File: src/rtl/fifo_write_arbiter.sv
// Round-robin arbiter that shares the async-FIFO write port among NREQ packet sources.
// The grant is held for a whole packet, capped at MAXBEATS beats; wfull stalls the owner.
module fifo_write_arbiter #(
    parameter int DATASIZE = 8,
    parameter int NREQ     = 4,
    parameter int MAXBEATS = 16,
    localparam int IDW     = (NREQ > 1) ? $clog2(NREQ) : 1,
    localparam int CW      = $clog2(MAXBEATS + 1)
) (
    input  logic                     wclk,
    input  logic                     wrst,
    input  logic [NREQ-1:0]          req_valid,
    input  logic [NREQ-1:0]          req_last,
    input  logic [NREQ*DATASIZE-1:0] req_data,
    output logic [NREQ-1:0]          req_ready,
    input  logic                     wfull,
    output logic                     winc,
    output logic [DATASIZE-1:0]      wdata,
    output logic [NREQ-1:0]          grant,
    output logic                     busy,
    output logic                     err_overlen,
    output logic [IDW-1:0]           err_id
);

    localparam logic IDLE = 1'b0;
    localparam logic BUSY = 1'b1;

    logic           state;
    logic [IDW-1:0] owner;
    logic [IDW-1:0] rr_ptr;
    logic [CW-1:0]  beat_cnt;
    logic [CW-1:0]  cnt_next;
    logic           sel_vld;
    logic [IDW-1:0] sel_idx;
    logic           accept;
    logic           owner_last;

    // First valid requester at or above rr_ptr, wrapping modulo NREQ.
    always_comb begin
        int idx;
        idx     = 0;
        sel_vld = 1'b0;
        sel_idx = '0;
        for (int k = 0; k < NREQ; k++) begin
            idx = int'(rr_ptr) + k;
            if (idx >= NREQ) begin
                idx = idx - NREQ;
            end
            if (!sel_vld && req_valid[idx]) begin
                sel_vld = 1'b1;
                sel_idx = IDW'(idx);
            end
        end
    end

    assign busy       = (state == BUSY);
    assign req_ready  = grant & {NREQ{~wfull}};
    assign winc       = (|(req_valid & grant)) && !wfull;
    assign accept     = winc;
    assign owner_last = req_last[owner];
    assign cnt_next   = beat_cnt + CW'(1);
    assign wdata      = busy ? req_data[owner*DATASIZE +: DATASIZE] : '0;

    always_ff @(posedge wclk or posedge wrst) begin
        if (wrst) begin
            state       <= IDLE;
            grant       <= '0;
            owner       <= '0;
            rr_ptr      <= '0;
            beat_cnt    <= '0;
            err_overlen <= 1'b0;
            err_id      <= '0;
        end else begin
            err_overlen <= 1'b0;
            case (state)
                IDLE: begin
                    if (sel_vld) begin
                        grant    <= NREQ'(1) << sel_idx;
                        owner    <= sel_idx;
                        rr_ptr   <= (int'(sel_idx) == NREQ - 1) ? '0 : sel_idx + IDW'(1);
                        beat_cnt <= '0;
                        state    <= BUSY;
                    end
                end
                default: begin
                    if (accept) begin
                        beat_cnt <= cnt_next;
                        if (owner_last) begin
                            state <= IDLE;
                            grant <= '0;
                        end else if (cnt_next == CW'(MAXBEATS)) begin
                            // Forced release: the rest of the packet must re-arbitrate.
                            state       <= IDLE;
                            grant       <= '0;
                            err_overlen <= 1'b1;
                            err_id      <= owner;
                        end
                    end
                end
            endcase
        end
    end

endmodule

File: config.mk
export PLATFORM = asap7
export DESIGN_NAME = fifo_write_arbiter
export DESIGN_NICKNAME = d
export VERILOG_FILES = /design/src/rtl/fifo_write_arbiter.sv
export SDC_FILE = /design/constraint.sdc
export NUM_CORES = 1
export LEC_CHECK = 0
export BUFFER_PORTS_ARGS = -buffer_cell BUFx2_ASAP7_75t_R
export CAP_MARGIN = 20
export CORE_MARGIN = 1
export CORE_UTILIZATION = 40
export CORNER = TC
export DETAILED_ROUTE_END_ITERATION = 6
export GPL_ROUTABILITY_DRIVEN = 0
export GPL_TIMING_DRIVEN = 0
export PLACE_DENSITY_LB_ADDON = 0.08
export SYNTH_ARGS = -nofsm -noshare
export SYNTH_HDL_FRONTEND = slang
export SYNTH_SLANG_ARGS = --single-unit
File: constraint.sdc
# times in ps, capacitances in fF
create_clock -name wclk -period 375 [get_ports wclk]
set_input_delay 37.5 -clock wclk [delete_from_list [all_inputs] [get_ports wclk]]
set_output_delay 37.5 -clock wclk [all_outputs]
set_load 0.5 [all_outputs]
### Word-level counts from Yosys, hierarchy flattened

Cells that the tools add are included.
Widths: inputs -> output; s select.

| word-level totals | value |
|---|---|
| register bits after elaboration | 17 |
| logic and storage cells | 95 |

| cells by class | value |
|---|---|
| add/sub/neg operators | 9 |
| order comparisons | 9 |
| eq/ne operators | 4 |
| shift-type cells | 2 |
| muxes and demuxes | 45 |
| bitwise operators | 5 |
| reductions and logical operators | 14 |

Operators by type and width:

| kind | count |
|---|---|
| $lt 32x4->1 const B | 4 |
| $mux 32 | 4 |
| $shiftx 32x6->8 | 1 |
| $mux 1 | 22 |
| $mux 4 | 5 |
| $mux 5 | 3 |
| $sub 3x3->4 const B | 3 |
| $bmux 1 s2 | 5 |
| $mux 2 | 5 |
| $ge 3x3->1 const B | 3 |
| $and 4x4->4 | 2 |
| $mux 8 | 1 |
| $add 2x2->3 const B | 2 |
| $add 5x1->5 const B | 1 |
| $eq 5x5->1 const B | 1 |
| $logic_and 1x1->1 | 4 |
| $logic_not 1->1 | 4 |
| $reduce_and 2->1 | 2 |
| $reduce_and 4->1 | 1 |
| $reduce_or 4->1 | 1 |
| $shl 1x2->4 const A | 1 |
| $sub 2x3->4 const B | 1 |
| $add 2x1->3 const B | 1 |
| $ge 2x3->1 const B | 1 |
| other kinds (8) | 10 |

### Longest topological paths before layout

Gate-level depths: netlist of run 1.

| depth | value |
|---|---|
| depth after elaboration | 18 |
| gate-level depth with buffers | 6 |

### Worst setup path before layout of run 1

Ideal clock, no wire load.

| timing path | value |
|---|---|
| path kind | reg2out |
| start point | register owner[0] |
| end point | output wdata[6] |
| data arrival time | 208.3 ps |
| path slack | 129.2 ps |
| stages on the path, launching flop included | 6 |
| path buffers | 1 |
| cell sequence | DFFASRHQNx1 -> INVx1 -> BUFx2 -> AO21x1 -> OR2x2 -> OA211x2 |

| between the ends | value |
|---|---|
| longest elaborated chain between the ends | 2 |

Ends and longest elaborated chain:

| what | line | text |
|---|---|---|
| from (decl) | 29 | `logic [IDW-1:0] owner;` |
| from (signal assigned) | 79 | `owner <= sel_idx;` |
| $shiftx 32x6->8 | 62 | `assign wdata = busy ? req_data[owner*DATASIZE +: DATASIZE] : '0;` |
| $mux 8 | 62 |  |
| to (decl) | 18 | `output logic [DATASIZE-1:0] wdata,` |

Every way passes these cells.

### Worst setup path after layout of run 1

Same ends and word-level chain as after synthesis.

==> results.toml, run 1 <==
[logic_synthesis]
syn_area_sq_um = 19.6
synthCells = 160
ys_ff_latch = 17
syn_area_per_cell_sq_um = 0.122
synth_flop_cell = "DFFASRHQNx1"
synth-async-reset-ratio_pct = 100
ys_seq_area_share_pct = 32.9
yosysUniqueCellTypes = 31
yosys_warnings = 1

[place]
io_buffers = 63
dpl.cell_count = 289
dpl.hpwl_um = 376

[finish]
final_cell_mix = "BUFx2 (70), AO21x1 (24), INVx1 (21)"
antennaDiodeCount = 0
layout-drive-gt1-share_pct = 53.1
layout_commonest_cell = "BUFx2"
n_fill_cell = 307
finalNonFillerCells = 293
area_growth_pct = 36.6
multiInputGateArea_sq_um = 11.1
seq_area_sq_um = 6.44
fin_nets = 287

[timing]
fin_tns_setup_ps = 0
final_hold_viol_count = 0
relSlewSlack_pct = 55.0
worst-slew-pin-transition_ps = 144
finalSetupViolCount = 0
period_share_pct = 88.8
maxSlewViolCount = 0
rsz0062_at_grt = "no"
fmax_ghz = 3.00
min_period_ps = 333
skew_ps = 4.30

[critical_path]
start_kind = "flop"
rrSetupSlack_ps = 115
critPathMaxFanout = 10
endpoint = "wdata[6]"
timing_worst_setup_path_type = "reg -> out"
cp.required_ps = 338
cp.arrival_ps = 295
rr_worst_depth = 5
worst_setup_path_end_kind = "primary output"
r2r-end = "beat_cnt[4]"
startpoint = "owner[0]"
r2r_start = "busy"

[floorplanning]
dieArea_sq_um = 80.9
initial_core_util_pct = 41.6
dieWidth_um = 9.00
rows = 25
ios = 64
die_y_um = 9.00
core_sq_um = 47.0

[global_route]
first_global_vias = 1695
grtUsageTotal_pct = 7.05
grt_first_pass_wirelength_um = 720
gr-total-overflow = 0
grt_max_degree = 18

[power_and_ir_drop]
p_leak_nw = 20.7
ir_drop_v = 0.00244
powerDensity_nw_per_um2 = 13100

[detailed_routing]
first_pass_iters = 3
routed_wl_um = 453
vias = 1713
drt_iter0_markers = 49
viasPerCell = 5.85
ant_nets = 0
wire_per_inst_um = 1.55
drcViolationCount = 0

[clock_network]
ctsRootBufferMaster = "BUFx2"
cts_repair_resize_count = 0
clock_path_buffers = 2
h-tree-depth = 1
cts_buffers = 3
clkTransAtPathRegs_ps = 32
clkSinkCount = 17
holdBufCountCts = 0
cts_tree = "built"
clkLatencyLatePin_ps = 45
postCtsSetupBuffers = 0

[outcome]
status = "complete, no violations"

[worst_hold_path]
min_path_type = "in -> async"

[flow_run]
maxCapViolations = 0
## flip-flops by register name (all words and copies together), names as in the netlist
register / count
beat_cnt: 5
grant: 4
err_id: 2
owner: 2
rr_ptr: 2
busy: 1
err_overlen: 1
## metal layers
metal	track usage (%)	wire length, um	vias up
M1	-	-	698
M5	4.29	63	0
M4	2.62	33	67
M3	13.4	194	101
M2	14.4	161	847
M7	0	0	-
M6	0	0	0
## metrics by stage
stage          util (%)  hold slack (ps)  area, sq um  setup WS, ps  total power, mW
2_1_floorplan         -             50.7         20.3           129            0.261
3_3_place_gp       56.0             58.2         26.3          95.4            0.317
3_5_place_dp       56.0             58.7         26.3          94.9            0.317
4_1_cts            56.9             21.9         26.8          39.4            0.354
5_1_grt            56.9             25.0         26.8          31.6            0.367
6_report           56.9             20.0         26.8          42.1            0.351
## worst max-delay path: stages (launching register included)
cell and delay (ps):
DFFASRHQNx1 73, INVx1 35, BUFx2 42, AO21x1 26
OR2x2 21, OA211x2 34, BUFx2 19
## Yosys cell counts (3+ instances only)
cell type     n  share of area [%]
INVx1        21                4.7
AO32x1        4                2.4
AO21x1       24                 11
AOI21x1       4                2.4
OR2x2         9                4.0
BUFx2         4                1.5
INVx3         3                1.1
OA21x2        5                2.6
NAND2x1       6                2.7
OA211x2      12                7.1
NOR2x1        7                3.1
AND2x2       19                8.5
DFFASRHQNx1  17                 33
## power breakdown
part	internal (mW)	leakage, nW	switching (mW)
logic	0.128	17.4	0.0937
clock network	0.0194	0.512	0.0174
registers	0.0713	2.85	0.0211
## layout make-up
cell class | instances | share of cell area [%]
Multi-Input combinational cell | 110 | 41.6
Sequential cell | 17 | 24.1
Timing Repair Buffer | 63 | 17.2
Tap cell | 50 | 5.45
Inverter | 25 | 4.58
Tie cell | 17 | 2.78
Buffer | 7 | 2.72
Clock buffer | 4 | 1.58
## how the worst min path moves through the flow
stage | end | slack [ps] | cells after the start
final | beat_cnt[2] | 20 | 2
after detailed placement | err_id[0] | 59 | 1
after CTS | beat_cnt[2] | 22 | 2
after floorplan | beat_cnt[0] | 51 | 1
after global routing | beat_cnt[2] | 25 | 2
after global placement | err_id[0] | 58 | 1
## cells by family (layout without fill, tap and decap cells)
family | count (synthesis) | after routing | synth area share (%)
other | 1 | 17 | 0.223
and+or+nand+nor | 51 | 51 | 24.3
AOI/OAI and AO/OA | 58 | 58 | 31.7
xor gates and xnor gates | 1 | 1 | 0.819
buffers and inverters | 32 | 99 | 9.98
DFF | 17 | 17 | 32.9
No activity file was read; power rests on OpenSTA's default activity.
==> run 2, diff against run 1 <==
--- a/config.mk
+++ b/config.mk
@@ -5,6 +5,7 @@
 export SDC_FILE = /design/constraint.sdc
 export NUM_CORES = 1
 export LEC_CHECK = 0
+export ABC_AREA = 1
 export BUFFER_PORTS_ARGS = -buffer_cell BUFx2_ASAP7_75t_R
 export CAP_MARGIN = 20
 export CORE_MARGIN = 1
==> run 2 against run 1 <==
Register-to-register slack worse by 41 ps. Sequential power is 9% higher. Cell count is 9.6% higher. Maximum frequency is 2.2% higher. Via count is 6.2% higher. Synthesized cell count is 15% higher. Routed wire length is 5.7% higher. Die area is 14% higher. Hold slack better by 2.6 ps. Final area is 14% higher. First-iteration DRC count is 27% lower. Critical path depth is 1 higher. Critical path type unchanged. Largest cell class unchanged. Highest routed layer unchanged.
==> results.toml, run 2 <==
[outcome]
status = "complete, no violations"

[timing]
final_hold_viol_count = 0
period_share_pct = 86.9
maxSlewViolCount = 0
fmax_ghz = 3.07
min_period_ps = 326
setup_slack_ps = 49.2
worst-slew-pin-transition_ps = 145
hold_slack_ps = 22.6
skew_ps = 3.50
finalSetupViolCount = 0
fin_tns_setup_ps = 0
rsz0062_at_grt = "no"
relSlewSlack_pct = 54.6

[floorplanning]
ios = 64
dieArea_sq_um = 92.5
initial_core_util_pct = 42.1
core_sq_um = 55.1
dieWidth_um = 9.62
rows = 27
die_y_um = 9.62

[finish]
reg.largest.list = "beat_cnt: 5 flops, grant: 4 flops"
fin_nets = 311
antennaDiodeCount = 0
n_fill_cell = 359
largest_reg_flops = 5
final_cell_mix = "BUFx2 (72), OA21x2 (46), OAI21x1 (17), DFFASRHQNx1 (17), TIEHIx1 (17)"
top_register = "beat_cnt"
seq_area_sq_um = 6.44
layout-drive-gt1-share_pct = 58.4
area_growth_pct = 30.8
multiInputGateArea_sq_um = 14.6
layout_commonest_cell = "BUFx2"

[power_and_ir_drop]
total_power_mw = 0.521
powerDensity_nw_per_um2 = 17100
ir_drop_v = 0.00251
p_leak_nw = 23.7

[critical_path]
start_kind = "flop"
path_cells = "BUFx2, INVx1, BUFx3, BUFx2, OA21x2, OA21x2, BUFx2"
critical-path-max-stage-delay_ps = 58
timing_worst_setup_path_type = "reg -> out"
cp.required_ps = 338
worst_setup_path_end_kind = "primary output"
critPathTopFamily = "buffers and inverters"
crit_buf_inv = 5
rr_worst_depth = 8
cp_common_cell = "BUFx2"
cp.arrival_ps = 288
critPathMaxFanout = 10
r2r-end = "rr_ptr[0]"
r2r_start = "rr_ptr[1]"
slowest_stage = "DFFASRHQNx1"
rrSetupSlack_ps = 74

[detailed_routing]
first_pass_iters = 3
routed_wl_um = 479
drcViolationCount = 0
drt_iter0_markers = 36
vias = 1820
ant_nets = 0
wire_per_inst_um = 1.49
viasPerCell = 5.67

[global_route]
grtUsagem4_pct = 2.01
grt_util_m3_pct = 13.9
first_global_vias = 1825
top_usage_layer = "M2"
gr-total-overflow = 0
grt_first_pass_wirelength_um = 798
grtUsageTotal_pct = 6.83
grtUsagem2_pct = 14.7
grt_max_degree = 18

[clock_network]
clkLatencyLatePin_ps = 44
cts_tree = "built"
cts_repair_resize_count = 0
clkSinkCount = 17
cts_buffers = 3
ctsRootBufferMaster = "BUFx2"
h-tree-depth = 1
clkTransAtPathRegs_ps = 29
holdBufCountCts = 0
clock_path_buffers = 2
postCtsSetupBuffers = 0

[logic_synthesis]
synthTopCellsByArea = "DFFASRHQNx1 (28%), OA21x2 (20%), OAI21x1 (8.5%)"
yosys-top-cells-count = "OA21x2 (46), DFFASRHQNx1 (17), OAI21x1 (17)"
ys_seq_area_share_pct = 27.8
synth.most_common_cell = "OA21x2"
synth_top_area_share_pct = 27.8
syn_area_per_cell_sq_um = 0.126
ys_ff_latch = 17
synth-async-reset-ratio_pct = 100
yosysUniqueCellTypes = 30
synth_top_cell_by_area = "DFFASRHQNx1"
syn_area_sq_um = 23.2
yosys_warnings = 1
synthCells = 184
synth_flop_cell = "DFFASRHQNx1"

[worst_hold_path]
min_path_type = "in -> async"

[place]
io_buffers = 63
pre_cts_slack_ps = 73.7
dpl.hpwl_um = 404

[flow_run]
maxCapViolations = 0
[run 2: cell types whose count changed in the layout (fill, tap and decap cells not counted), moves of 6 or more]
cell,previous run,this run
OR2x2,9,1
OA211x2,12,0
OA21x2,5,46
AND2x2,19,6
INVx1,21,13
INVx2,0,7
NOR2x1,7,13
AO21x1,24,2
OAI21x1,1,17
NAND2x1,6,14
NAND2x2,0,6
[run 2: layer usage]
layer	up-vias	wire (um)
M7	-	0
M6	0	0
M5	0	23
M4	34	53
M3	84	217
M2	954	184
M1	748	-
[run 2: cells by family (layout without fill, tap and decap cells)]
| family | after synthesis | in the layout | share of synthesized area (%) |
|---|---|---|---|
| xor gates and xnor gates | 5 | 5 | 3.58 |
| buffers and inverters | 32 | 99 | 9.17 |
| DFF | 17 | 17 | 27.8 |
| and+or+nand+nor | 54 | 54 | 24.6 |
| AOI/OAI and AO/OA | 75 | 75 | 34.7 |
| other | 1 | 17 | 0.188 |
[run 2: where the power goes]
| part | switching, mW | internal (mW) |
|---|---|---|
| Sequential | 0.0219 | 0.0789 |
| Clock | 0.0163 | 0.0109 |
| Combinational | 0.197 | 0.195 |
[run 2: worst max path at each step]
| stage | from | to | slack (ps) | cells after the start |
|---|---|---|---|---|
| global route | owner[0] | wdata[2] | 37 | 7 |
| finish | owner[0] | wdata[0] | 49 | 7 |
| detailed placement | rr_ptr[0] | grant[2] | 74 | 10 |
| floorplan | rr_ptr[0] | grant[2] | 90 | 10 |
| global placement | rr_ptr[0] | grant[2] | 72 | 10 |
| CTS | owner[0] | wdata[7] | 48 | 7 |
[run 2: through the flow]
step | utilization, % | instance area, sq um | std cells
after detailed placement | 54.6 | 30.1 | 317
after floorplan | - | 23.9 | 200
after CTS | 55.1 | 30.4 | 321
after global placement | 54.6 | 30.1 | 317
after global routing | 55.1 | 30.4 | 321
final | 55.1 | 30.4 | 321
[run 2: layout make-up]
class / instances / share of cell area [%]
multi-input cells: 134 / 48.1
flip-flops and latches: 17 / 21.2
repair buffers: 63 / 15.1
well taps: 54 / 5.18
inverters: 23 / 4.08
plain buffers: 9 / 2.93
tie cells: 17 / 2.45
clock buffers: 4 / 0.960
[run 2: worst reg2reg max path, stage by stage (launching register included)]
cell	delay, ps
DFFASRHQNx1	90
XNOR2x1	41
OAI21x1	22
NAND2x2	25
INVx2	18
NAND2x2	15
AOI21x1	27
NAND2x2	26
OA21x2	25
